`config.mk`:
```
export PLATFORM = asap7
export DESIGN_NAME = mc_perf_cnt
export DESIGN_NICKNAME = d
export VERILOG_FILES = /design/src/rtl/mc_pkg.sv /design/src/rtl/mc_perf_cnt.sv
export SDC_FILE = /design/constraint.sdc
export NUM_CORES = 1
export LEC_CHECK = 0
export BUFFER_PORTS_ARGS = -buffer_cell BUFx3_ASAP7_75t_R
export CAP_MARGIN = 10
export CORE_AREA = 3 3 13.8 14
export CORNER = BC
export DETAILED_ROUTE_END_ITERATION = 7
export DIE_AREA = 0 0 16.8 17
export PLACE_DENSITY = 0.66
export SETUP_SLACK_MARGIN = 10.0
export SYNTH_ARGS = -nofsm -noshare
export SYNTH_HDL_FRONTEND = slang
export SYNTH_SLANG_ARGS = --single-unit
```
`constraint.sdc`:
```
# times in ps, capacitances in fF
create_clock -name clk -period 560 [get_ports clk]
set_input_delay 84 -clock clk [delete_from_list [all_inputs] [get_ports clk]]
set_output_delay 84 -clock clk [all_outputs]
set_load 1 [all_outputs]
```
`src/rtl/mc_pkg.sv`:
```
// Shared encodings for the multicycle MIPS control unit: FSM states, opcodes,
// datapath mux select codes and the packed control-word bundle.
package mc_pkg;

  typedef enum logic [3:0] {
    S_FETCH    = 4'd0,
    S_DECODE   = 4'd1,
    S_MEMCALC  = 4'd2,
    S_MEMLOAD  = 4'd3,
    S_MEMWRITE = 4'd4,
    S_REGWRITE = 4'd5,
    S_REXEC    = 4'd6,
    S_RFINISH  = 4'd7,
    S_OREXEC   = 4'd8,
    S_ORFINISH = 4'd9,
    S_BR       = 4'd10,
    S_JAL      = 4'd11
  } state_e;

  localparam logic [2:0] OP_ADDU = 3'd0;
  localparam logic [2:0] OP_SUBU = 3'd1;
  localparam logic [2:0] OP_ORI  = 3'd2;
  localparam logic [2:0] OP_LW   = 3'd3;
  localparam logic [2:0] OP_SW   = 3'd4;
  localparam logic [2:0] OP_BEQ  = 3'd5;
  localparam logic [2:0] OP_JAL  = 3'd6;

  localparam logic [1:0] PC_SRC_SEQ = 2'd0;
  localparam logic [1:0] PC_SRC_BR  = 2'd1;
  localparam logic [1:0] PC_SRC_JMP = 2'd2;

  localparam logic       ALU_A_PC = 1'b0;
  localparam logic       ALU_A_RA = 1'b1;

  localparam logic [1:0] ALU_B_4      = 2'd0;
  localparam logic [1:0] ALU_B_RB     = 2'd1;
  localparam logic [1:0] ALU_B_IMM    = 2'd2;
  localparam logic [1:0] ALU_B_IMM_SH = 2'd3;

  localparam logic [1:0] ALU_ADD = 2'd0;
  localparam logic [1:0] ALU_SUB = 2'd1;
  localparam logic [1:0] ALU_OR  = 2'd2;

  localparam logic       EXT_ZERO = 1'b0;
  localparam logic       EXT_SIGN = 1'b1;

  localparam logic [1:0] RF_W_RT  = 2'd0;
  localparam logic [1:0] RF_W_RD  = 2'd1;
  localparam logic [1:0] RF_W_R31 = 2'd2;

  localparam logic [1:0] RF_DIN_ALU = 2'd0;
  localparam logic [1:0] RF_DIN_DR  = 2'd1;
  localparam logic [1:0] RF_DIN_PC  = 2'd2;

  typedef struct packed {
    logic       pc_wr;
    logic       ir_wr;
    logic       ab_wr;
    logic       alu_out_wr;
    logic       target_wr;
    logic       dr_wr;
    logic       dm_wr;
    logic       rf_wr;
    logic [1:0] pc_src;
    logic       alu_a_sel;
    logic [1:0] alu_b_sel;
    logic [1:0] alu_ctrl;
    logic       ext_sz;
    logic [1:0] rf_w_sel;
    logic [1:0] rf_din_sel;
  } ctrl_t;

  localparam ctrl_t CTRL_IDLE = '0;

endpackage

```
`src/rtl/mc_perf_cnt.sv`:
```
// Free-running cycle counter and instruction-retire counter; both wrap.
module mc_perf_cnt
  import mc_pkg::*;
#(
  parameter int CNT_W = 32
) (
  input  logic             clk,
  input  logic             rst,
  input  logic             retire,
  output logic [CNT_W-1:0] cyc_cnt,
  output logic [CNT_W-1:0] ret_cnt
);

  always_ff @(posedge clk or negedge rst) begin
    if (!rst) begin
      cyc_cnt <= '0;
      ret_cnt <= '0;
    end else begin
      cyc_cnt <= cyc_cnt + CNT_W'(1);
      if (retire) ret_cnt <= ret_cnt + CNT_W'(1);
    end
  end

endmodule

```
==> results of run 1 <==
==> synth_stat cells, drive strengths merged <==
library cell	number	area share
NOR2	8	0.016
TIEHI	1	0.00097
OAI21	6	0.016
OR2	7	0.014
XNOR2	48	0.17
AOI21	4	0.010
DFFASRHQN	64	0.54
OR4	17	0.039
BUF	2	0.0052
XOR2	1	0.0036
OR3	37	0.072
NAND2	1	0.0019
OA21	2	0.0045
INV	66	0.064
OR5	9	0.023
AO21	3	0.0058
AND2	8	0.016
==> flip-flops by register name, summed over array words and instances (netlist names) <==
register	count
cyc_cnt	32
ret_cnt	32
==> placed cells by master (no fill, tap or decap), drive strengths merged <==
cell,count
BUF,80
INV,66
DFFASRHQN,64
TIEHI,64
XNOR2,48
OR3,37
OR4,17
OR5,9
NOR2,8
AND2,8
OR2,7
OAI21,6
AOI21,4
AO21,3
OA21,2
XOR2,1
NAND2,1
==> area by class of cell <==
class | instances | area (um^2)
sequential | 64 | 24.26
multi-input combinational | 151 | 17.69
clock buffer | 14 | 1.589
timing repair buffer | 66 | 5.774
tie | 64 | 2.799
tap | 78 | 2.274
inverter | 66 | 2.887
fill | 590 | 55.89
==> worst min-delay path by stage <==
stage	to	start	slack, ps	cells past startpoint
4_1_cts	cyc_cnt[0]	cyc_cnt[0]	39	0
5_1_grt	cyc_cnt[0]	cyc_cnt[0]	40	0
2_1_floorplan	cyc_cnt[0]	cyc_cnt[0]	38	0
6_report	cyc_cnt[0]	cyc_cnt[0]	39	0
3_3_place_gp	cyc_cnt[0]	cyc_cnt[0]	41	0
3_5_place_dp	cyc_cnt[0]	cyc_cnt[0]	40	0
==> metal layers <==
metal  routed length, um  vias to the layer above
M7                     0                        -
M6                     0                        0
M5                    26                        0
M4                   156                       36
M3                   412                      142
M2                   324                     1586
M1                     -                     1103
==> report_power, final <==
part / total, mW / switching (mW) / internal, mW
sequential: 0.165 / 0.0207 / 0.144
combinational: 0.0919 / 0.0388 / 0.0531
clock: 0.123 / 0.0564 / 0.0667
total: 0.380 / 0.116 / 0.264
==> cell families after synthesis <==
| group | count (synthesis) | share of synthesized area |
|---|---|---|
| compound gates | 15 | 0.03620 |
| xor+xnor | 49 | 0.1755 |
| buf+inv | 68 | 0.06917 |
| flops | 64 | 0.5378 |
| other cells | 1 | 0.0009696 |
| simple gates | 87 | 0.1803 |
==> per-stage QoR <==
step | power [mW] | hold WS [ps] | setup slack, ps | instance area [um^2] | util
final | 0.3799 | 38.86 | 315.8 | 57.27 | 0.5061
after detailed placement | 0.2612 | 40.37 | 307.1 | 55.68 | 0.4921
after global routing | 0.3955 | 40.48 | 310.2 | 57.27 | 0.5061
after CTS | 0.3840 | 38.74 | 315.8 | 57.27 | 0.5061
after global placement | 0.2608 | 40.92 | 309.3 | 55.68 | 0.4921
after floorplan | 0.2228 | 37.63 | 332.1 | 47.87 | -
==> reports/qor.txt, run 1 <==
=================================================================================
Max capacitance violation total ....................................            0
Cell family contributing the most delay on the critical path ....... simple AND/OR/NAND/NOR gates
# port buffers .....................................................           66
Max IR drop VDD ....................................................      2417 uV
Post-CTS setup repair buffer count .................................            0
Grt M3 use .........................................................      0.07046
Final worst path period share ......................................       0.4361
Antenna diodes .....................................................            0
Number of instances in the synthesized netlist .....................          284
CP Launch Type .....................................................         flop
Library cell used as clock root buffer ............................. BUFx4_ASAP7_75t_R
Remaining antenna violation count ..................................            0
Type of the worst min-delay path ...................................   reg -> reg
Clock tree from TritonCTS ..........................................        built
Global-route wire length before repair .............................      1415 um
Critical setup path kind ...........................................   reg -> reg
Data arrival, critical path ........................................       276 ps
Power per unit of standard cell area ............................... 6634 nW/um^2
Clock latency on the worst-skew pair ...............................        45 ps
Count of placed standard cells including taps ......................          489
Ordered cell list for the critical path ............................ OR5x1 -> OR3x1 -> OR3x1 -> OR3x1 -> XNOR2x2
Endpoint kind of the worst setup timing path .......................         flop
F_max ..............................................................    4.095 GHz
Tot GR Track Use ...................................................      0.03882
Synthesized area per cell ..........................................  0.1588 um^2
Global Route M4 Usage ..............................................      0.03711
Final worst clock skew .............................................     2.529 ps
Static Leak ........................................................     29.15 nW
DRC Markers ........................................................            0
Required time of the worst setup path ..............................       592 ps
CP Depth ...........................................................            5
Via count of the routed design .....................................         2867
Largest net degree at the start of global routing ..................           65
Area of the die ....................................................   285.6 um^2
Final count of negative-setup-slack endpoints ......................            0
Most used routing layer in global routing ..........................           M2
DP HPWL ............................................................     720.2 um
H-tree lvl count ...................................................            3
Beginning of the worst register-to-register path ...................   cyc_cnt[1]
Final critical delay including setup and external delays ...........     244.2 ps
Global route total overflow ........................................            0
Global Route M2 Usage ..............................................      0.07409
Clock sinks ........................................................           64
Final-layout setup total negative slack ............................         0 ps
Startpoint of the most critical setup path .........................   cyc_cnt[1]
Area grow syn2layout ...............................................       26.95%
Number of failing hold endpoints at the final stage ................            0
Master of the slowest instance on the critical path ................ DFFASRHQNx1_ASAP7_75t_R
Share of post-route cells with drive strength above 1 ..............       0.3365
Worst path max stage delay .........................................        52 ps
R2r endpoint .......................................................  cyc_cnt[20]
Post-DR wirelength/cell ............................................     1.825 um
Synth warnings .....................................................            1
Vertical die dimension .............................................        17 um
Rel. slew slack ....................................................       0.4857
Number of buffer and inverter instances along the worst setup path .            0
Clock slew at reported path FFs ....................................        14 ps
Number of nets in the finished design ..............................          425
Avg Vias per Cell ..................................................        5.700
Final wirelength ...................................................       918 um
Hold bufs inserted after CTS .......................................            0
Number of global-route vias before repair ..........................         2697
Site row count .....................................................           39
Max-slew violation total from the final report .....................            0
Cell area after technology mapping .................................   45.11 um^2
Width of the die ...................................................     16.80 um
Number of flip-flops and latches in the synthesized netlist ........           64
Peak fanout along the critical path ................................            9
Count of distinct cell types in the synthesized netlist ............           20
Capture point of the worst path ....................................  cyc_cnt[20]
Reg2reg setup slack ................................................       316 ps
DRT Pass-1 Iters ...................................................            2
Outcome ............................................................ complete, no violations
Placer congestion estimate .........................................       0.5188
Finished Layout Cells ..............................................          503
Setup repair after global routing missed its margin ................           no
Number of clock buffers inserted by TritonCTS ......................            9
Clock tree buffer depth ............................................            2
Most repeated library cell on the critical path .................... OR3x1_ASAP7_75t_R
IO Count ...........................................................           67
Transition time at the pin with the least slew margin ..............     164.6 ps
Part of the Yosys area used for sequential elements ................       0.5378
Resized Gates After CTS ............................................            0
R2R cell count .....................................................            5
Starting Density ...................................................       0.3987
Core outline area ..................................................   113.2 um^2
DR iter-0 viols ....................................................          113
=================================================================================
Power figures use the tool's default switching activity.
==> run 2, diff against run 1 <==
==> constraint.sdc (replaced) <==
# times in ps, capacitances in fF
create_clock -name clk -period 230 [get_ports clk]
set_input_delay 34.5 -clock clk [delete_from_list [all_inputs] [get_ports clk]]
set_output_delay 34.5 -clock clk [all_outputs]
set_load 1 [all_outputs]
==> run 2 against run 1 <==
  * Clock power rose to 3.2 times the previous value
  * Core utilization up 3.0 points
  * First-iteration DRC count down 70%
  * Combinational power rose to 3.1 times the previous value
  * Global-route usage up 0.23 points
  * Fmax up 12%
  * Count of clock-buffer cells in the layout up 2
  * Sequential power up 130%
  * Die area unchanged
  * Cell area up 6.0%
  * Critical path type unchanged
  * Largest power group is now the clock network
==> reports/qor.txt, run 2 (synthesis results as in run 1) <==
============================================================================
Required time of the worst setup path .........................       262 ps   -330 ps
Area of the die ...............................................   285.6 um^2   unchanged
Global route total overflow ...................................            0   unchanged
H-tree lvl count ..............................................            3   unchanged
Registers with the most flip-flops ............................ cyc_cnt: 32 flops, ret_cnt: 32 flops
Worst slack at placement ......................................     7.462 ps   -299.7 ps
Transition time at the pin with the least slew margin .........     161.1 ps   -3.436 ps
Placed cell area ..............................................   57.62 um^2   +3.5%
Static Leak ...................................................     33.54 nW   +15%
Largest net degree at the start of global routing .............           65   unchanged
Most repeated library cell on the critical path ............... OR4x1_ASAP7_75t_R
Antenna diodes ................................................            0   unchanged
Remaining antenna violation count .............................            0   unchanged
Worst path max stage delay ....................................        44 ps   -7 ps
Peak fanout along the critical path ...........................            3   -6
Most frequent cells in the layout ............................. BUFx3_ASAP7_75t_R, INVx1_ASAP7_75t_R, DFFASRHQNx1_ASAP7_75t_R, TIEHIx1_ASAP7_75t_R, XNOR2x2_ASAP7_75t_R
Hold bufs inserted after CTS ..................................            0   unchanged
Number of global-route vias before repair .....................         2893   +7.3%
# port buffers ................................................           66   unchanged
Clock sinks ...................................................           64   unchanged
Final worst clock skew ........................................     2.722 ps   +0.1931 ps
Core outline area .............................................   113.2 um^2   unchanged
Finished Cell Area ............................................   60.68 um^2   +6.0%
Clock tree from TritonCTS .....................................        built
Clock tree buffer depth .......................................            2   unchanged
Starting Density ..............................................       0.3987   unchanged
Final count of negative-setup-slack endpoints .................            0   unchanged
Final-layout setup total negative slack .......................         0 ps   unchanged
Final wirelength ..............................................       958 um   +4.4%
Share of post-route cells with drive strength above 1 .........       0.3952   +0.05873
Placer congestion estimate ....................................       0.5285   +1.9%
Outcome ....................................................... complete, no violations
Critical setup path kind ......................................   reg -> reg
Number of nets in the finished design .........................          456   +7.3%
Avg Vias per Cell .............................................        5.700   about the same
Clock slew at reported path FFs ...............................        16 ps   about the same
Max IR drop VDD ...............................................      7395 uV   +210%
Sw Ratio ......................................................       0.2824   -0.02263
DRT Pass-1 Iters ..............................................            4   +2
Master of the slowest instance on the critical path ........... DFFASRHQNx1_ASAP7_75t_R
Power share of the clock group ................................        0.369   +0.045
Number of failing hold endpoints at the final stage ...........            0   unchanged
Type of the worst min-delay path ..............................  in -> async
DRC Markers ...................................................            0   unchanged
Switching power ...............................................     298.3 uW   +160%
Pint ..........................................................     758.1 uW   +190%
Max capacitance violation total ...............................            0   unchanged
Ordered cell list for the critical path ....................... OR5x1 -> OR4x1 -> OR4x1 -> OR4x1 -> XNOR2x2
Vertical die dimension ........................................        17 um   unchanged
Fraction of power consumed by sequential logic ................        0.364   -0.070
Post-layout utilization of the core ...........................       0.5363   +0.03015
Max-slew violation total from the final report ................            0   unchanged
Via count of the routed design ................................         3055   +6.6%
Width of the die ..............................................     16.80 um   unchanged
Most common library cell in the layout ignoring fill and taps . BUFx3_ASAP7_75t_R
Clock latency on the worst-skew pair ..........................        46 ps   about the same
Setup repair after global routing missed its margin ...........          yes
Endpoint kind of the worst setup timing path ..................         flop
Number of clock buffers inserted by TritonCTS .................            9   unchanged
Crit path setup slack, layout .................................     11.96 ps   -303.8 ps
Final worst path period share .................................       0.9480   +0.5119
IO Count ......................................................           67   unchanged
DR iter-0 viols ...............................................           34   -70%
Post-DR wirelength/cell .......................................     1.787 um   -2.1%
Rel. slew slack ...............................................       0.4964   +0.01074
Worst hold slack ..............................................     4.126 ps   -34.74 ps
Tot GR Track Use ..............................................      0.04111   +0.002290
Final critical delay including setup and external delays ......     218.0 ps   -26.17 ps
Site row count ................................................           39   unchanged
Power per unit of standard cell area .......................... 17410 nW/um^2   +160%
F_max .........................................................    4.586 GHz   +12%
Global-route wire length before repair ........................      1493 um   +5.5%
Library cell used as clock root buffer ........................ BUFx4_ASAP7_75t_R
DP HPWL .......................................................       754 um   +4.7%
Data arrival, critical path ...................................       250 ps   -27 ps
Area grow syn2layout ..........................................       34.52%
CP Launch Type ................................................         flop
Proportion of power drawn by combinational gates ..............        0.267   +0.025
============================================================================
## run 2: stage by stage
stage          total power, mW  instances
6_report                 1.056        536
5_1_grt                  1.097        536
4_1_cts                  1.056        528
3_5_place_dp            0.6670        511
3_3_place_gp            0.6653        511
2_1_floorplan           0.5425        347
## run 2: cell type report
cell class | count | area (um^2)
clock buffers | 16 | 2.216
inverters | 66 | 2.887
repair buffers | 97 | 8.486
tie cells | 64 | 2.799
multi-input cells | 151 | 17.76
flip-flops and latches | 64 | 24.26
fillers | 618 | 52.47
well taps | 78 | 2.274
## run 2: final timing paths
path                               endpoint        start  slack (ps)  depth (start not counted)
worst max-delay path            ret_cnt[30]  ret_cnt[13]          12                          5
min in group clk                 ret_cnt[0]       retire           7                          2
worst max register to register  ret_cnt[30]  ret_cnt[13]          12                          5
worst min-delay path             ret_cnt[3]          rst           4                          1
max in group asynchronous       cyc_cnt[20]          rst         184                          1
worst min register to register  cyc_cnt[21]  cyc_cnt[21]          43                          1
## run 2: repair_timing
action,CTS,global route
pin swaps,1,7
gates resized for setup,1,3
setup buffers,1,8
gates cloned,0,0
endpoints found under the setup margin,6,10
## run 2: layer usage
metal / GRT usage / vias to the layer above / part of all wire / routed length (um)
M7: 0 / - / 0 / 0
M6: 0 / 0 / 0 / 0
M5: 0.01303 / 0 / 0.035 / 34
M4: 0.03411 / 49 / 0.15 / 145
M3: 0.07578 / 160 / 0.46 / 442
M2: 0.07998 / 1678 / 0.35 / 335
M1: - / 1168 / - / -
## run 2: power groups by stage
stage	registers [mW]	clock network, mW	logic, mW
detailed placement	0.393	0	0.274
CTS	0.385	0.395	0.276
finish	0.385	0.389	0.283
global route	0.388	0.410	0.300
global placement	0.392	0	0.273
floorplan	0.402	0	0.141
## run 2: worst max-delay path, delay by kind of cell (launching register included)
family / cells / cell delay [ps]
xor+xnor: 1 / 21
simple gates: 4 / 138
flops: 1 / 44
==> run 3, diff against run 2 <==
--- a/config.mk
+++ b/config.mk
@@ -7,11 +7,12 @@
 export LEC_CHECK = 0
 export BUFFER_PORTS_ARGS = -buffer_cell BUFx3_ASAP7_75t_R
 export CAP_MARGIN = 10
-export CORE_AREA = 3 3 13.8 14
+export CORE_AREA = 3 3 14 14.2
 export CORNER = BC
 export DETAILED_ROUTE_END_ITERATION = 7
-export DIE_AREA = 0 0 16.8 17
-export PLACE_DENSITY = 0.66
+export DIE_AREA = 0 0 17 17.2
+export MAX_ROUTING_LAYER = M5
+export PLACE_DENSITY = 0.64
 export SETUP_SLACK_MARGIN = 10.0
 export SYNTH_ARGS = -nofsm -noshare
 export SYNTH_HDL_FRONTEND = slang
==> run 3 against run 2 <==
  * Cell count up 0.19%
  * Combinational power down 2%
  * Worst setup slack worse by 2.7 ps
  * Sequential share of layout area up 0.058 points
  * First-iteration DRC count up 140%
  * Cell area down 0.14%
  * Clock skew up 0.77 ps
  * Power down 1.0%
  * Sequential cell count unchanged
  * Sequential power about the same
  * Fmax down 1.2%
  * Critical path type unchanged
  * Largest cell class unchanged
==> reports/qor.txt, run 3 (synthesis results as in run 1) <==
=================================================================================
Clock latency on the worst-skew pair ...............................        46 ps   about the same
Power per unit of standard cell area ............................... 17260 nW/um^2   -0.86%
Placed cell area ...................................................   57.94 um^2   +0.56%
Beginning of the worst register-to-register path ...................  ret_cnt[16]
DRC Markers ........................................................            0   unchanged
Clock tree buffer depth ............................................            2   unchanged
Area grow syn2layout ...............................................       34.32%
Max-slew violation total from the final report .....................            0   unchanged
Vertical die dimension .............................................     17.20 um   +1.2%
Number of buffer and inverter instances along the worst setup path .            0   unchanged
Final total power ..................................................     1.046 mW   -1.0%
Outcome ............................................................ complete, no violations
Antenna diodes .....................................................            0   unchanged
Most common library cell in the layout ignoring fill and taps ...... BUFx3_ASAP7_75t_R
Remaining antenna violation count ..................................            0   unchanged
R2R cell count .....................................................            5   unchanged
Clock slew at reported path FFs ....................................        17 ps   about the same
Library cell used as clock root buffer ............................. BUFx4_ASAP7_75t_R
H-tree lvl count ...................................................            3   unchanged
Final critical delay including setup and external delays ...........     220.7 ps   +2.661 ps
Share of post-route cells with drive strength above 1 ..............       0.3917   -0.003512
Ordered cell list for the critical path ............................ OR5x1 -> OR4x1 -> OR4x1 -> OR5x1 -> XNOR2x2
R2r endpoint .......................................................  ret_cnt[31]
Worst path max stage delay .........................................        46 ps   +2 ps
Data arrival, critical path ........................................       253 ps   +3 ps
Final worst path period share ......................................       0.9596   +0.01157
Final wirelength ...................................................       959 um   +0.10%
Final worst clock skew .............................................     3.487 ps   +0.7652 ps
Largest net degree at the start of global routing ..................           65   unchanged
Master of the slowest instance on the critical path ................ DFFASRHQNx1_ASAP7_75t_R
Global route total overflow ........................................            0   unchanged
IO Count ...........................................................           67   unchanged
Hold bufs inserted after CTS .......................................            0   unchanged
Rel. slew slack ....................................................       0.4855   -0.01091
Clock tree from TritonCTS ..........................................        built
Reg2reg setup slack ................................................         9 ps   -3 ps
DR WL M3 ...........................................................       459 um   +3.8%
Placer congestion estimate .........................................       0.5444   +3.0%
Area of the die ....................................................   292.4 um^2   +2.4%
Transition time at the pin with the least slew margin ..............     164.6 ps   +3.492 ps
Max capacitance violation total ....................................            0   unchanged
DR iter-0 viols ....................................................           83   +140%
Registers with the most flip-flops ................................. cyc_cnt: 32 flops, ret_cnt: 32 flops
DRT Pass-1 Iters ...................................................            4   unchanged
F_max ..............................................................    4.531 GHz   -1.2%
DP HPWL ............................................................       767 um   +1.7%
Number of clock buffers inserted by TritonCTS ......................            9   unchanged
CP Launch Type .....................................................         flop
Clock sinks ........................................................           64   unchanged
Setup repair after global routing missed its margin ................          yes
Required time of the worst setup path ..............................       262 ps   about the same
Final count of negative-setup-slack endpoints ......................            0   unchanged
Number of nets in the finished design ..............................          455   -0.22%
Starting Density ...................................................       0.3810   -0.01763
Finished Cell Area .................................................   60.59 um^2   -0.14%
# port buffers .....................................................           66   unchanged
Wire length the detailed router placed on M2 .......................       336 um   +0.30%
Width of the die ...................................................        17 um   +1.2%
Critical setup path kind ...........................................   reg -> reg
Cell family contributing the most delay on the critical path ....... simple AND/OR/NAND/NOR gates
Final-layout setup total negative slack ............................         0 ps   unchanged
Site row count .....................................................           40   +2.6%
Endpoint kind of the worst setup timing path .......................         flop
Fill cell instance count of the final layout .......................          645   +4.4%
Core outline area ..................................................   118.4 um^2   +4.6%
Avg Vias per Cell ..................................................        5.637   -1.1%
Amount of wire on M4 after detailed routing ........................       139 um   -4.1%
Most frequent cells in the layout .................................. BUFx3_ASAP7_75t_R, INVx1_ASAP7_75t_R, DFFASRHQNx1_ASAP7_75t_R, TIEHIx1_ASAP7_75t_R, XNOR2x2_ASAP7_75t_R
Tot GR Track Use ...................................................      0.05254   +0.01143
Type of the worst min-delay path ...................................  in -> async
Post-DR wirelength/cell ............................................     1.786 um   about the same
Static Leak ........................................................     33.67 nW   +0.39%
Number of failing hold endpoints at the final stage ................            0   unchanged
Global-route wire length before repair .............................      1529 um   +2.4%
Via count of the routed design .....................................         3027   -0.92%
Max IR drop VDD ....................................................      8119 uV   +9.8%
Number of global-route vias before repair ..........................         2996   +3.6%
Peak fanout along the critical path ................................            4   +1
=================================================================================
run 3: cell count changes in the layout (fill, tap and decap cells not counted):
cell,change
OR3x1_ASAP7_75t_R,+1
BUFx8_ASAP7_75t_R,-2
OR3x2_ASAP7_75t_R,-1
BUFx2_ASAP7_75t_R,+1
BUFx3_ASAP7_75t_R,-1
BUFx12_ASAP7_75t_R,+1
run 3: routing by layer:
| layer | up-vias | global-route usage | part of all wire |
|---|---|---|---|
| M7 | - | - | 0 |
| M6 | 0 | - | 0 |
| M5 | 0 | 0.009492 | 0.025 |
| M4 | 35 | 0.03305 | 0.14 |
| M3 | 132 | 0.07718 | 0.48 |
| M2 | 1694 | 0.07885 | 0.35 |
| M1 | 1166 | - | - |
run 3: how the worst max path moves through the flow:
| stage | cells past startpoint | start | end |
|---|---|---|---|
| after floorplan | 6 | cyc_cnt[0] | cyc_cnt[28] |
| after global placement | 5 | ret_cnt[16] | ret_cnt[31] |
| after detailed placement | 5 | ret_cnt[16] | ret_cnt[31] |
| after CTS | 5 | ret_cnt[15] | ret_cnt[31] |
| after global routing | 5 | ret_cnt[16] | ret_cnt[31] |
| final | 5 | ret_cnt[16] | ret_cnt[31] |
run 3: what timing repair did:
action,4_1_cts,5_1_grt
setup buffers,1,4
gates resized for setup,2,1
pin swaps,3,9
setup endpoints to repair,5,3
run 3: metrics by stage:
step                utilization  worst slack (ps)  hold WS, ps  cells
detailed placement       0.4894             9.009        42.47    516
global route             0.5118             5.852        4.184    537
global placement         0.4894             11.83        41.86    516
floorplan                     -             8.370        17.60    347
CTS                      0.5087             9.335        5.853    533
finish                   0.5118             9.297        6.373    537
run 3: report_power, final:
| part | internal [mW] | total [mW] | switching (mW) | leakage, nW |
|---|---|---|---|---|
| combinational | 0.158 | 0.277 | 0.119 | 24.8 |
| clock | 0.240 | 0.385 | 0.146 | 1.84 |
| sequential | 0.351 | 0.383 | 0.0325 | 6.98 |
run 3: worst reg2reg max path, stage by stage (launching register included):
cell and delay, ps:
DFFASRHQNx1_ASAP7_75t_R 46, OR5x1_ASAP7_75t_R 37, OR4x1_ASAP7_75t_R 32, OR4x1_ASAP7_75t_R 35, OR5x1_ASAP7_75t_R 35, XNOR2x2_ASAP7_75t_R 21
run 3: final cells by class:
cell class	count	area, um^2	share of cell area
timing repair buffer	96	8.398	0.1386
tie	64	2.799	0.04620
tap	80	2.333	0.03850
multi-input combinational	151	17.74	0.2928
sequential	64	24.26	0.4004
inverter	66	2.887	0.04764
clock buffer	16	2.172	0.03585
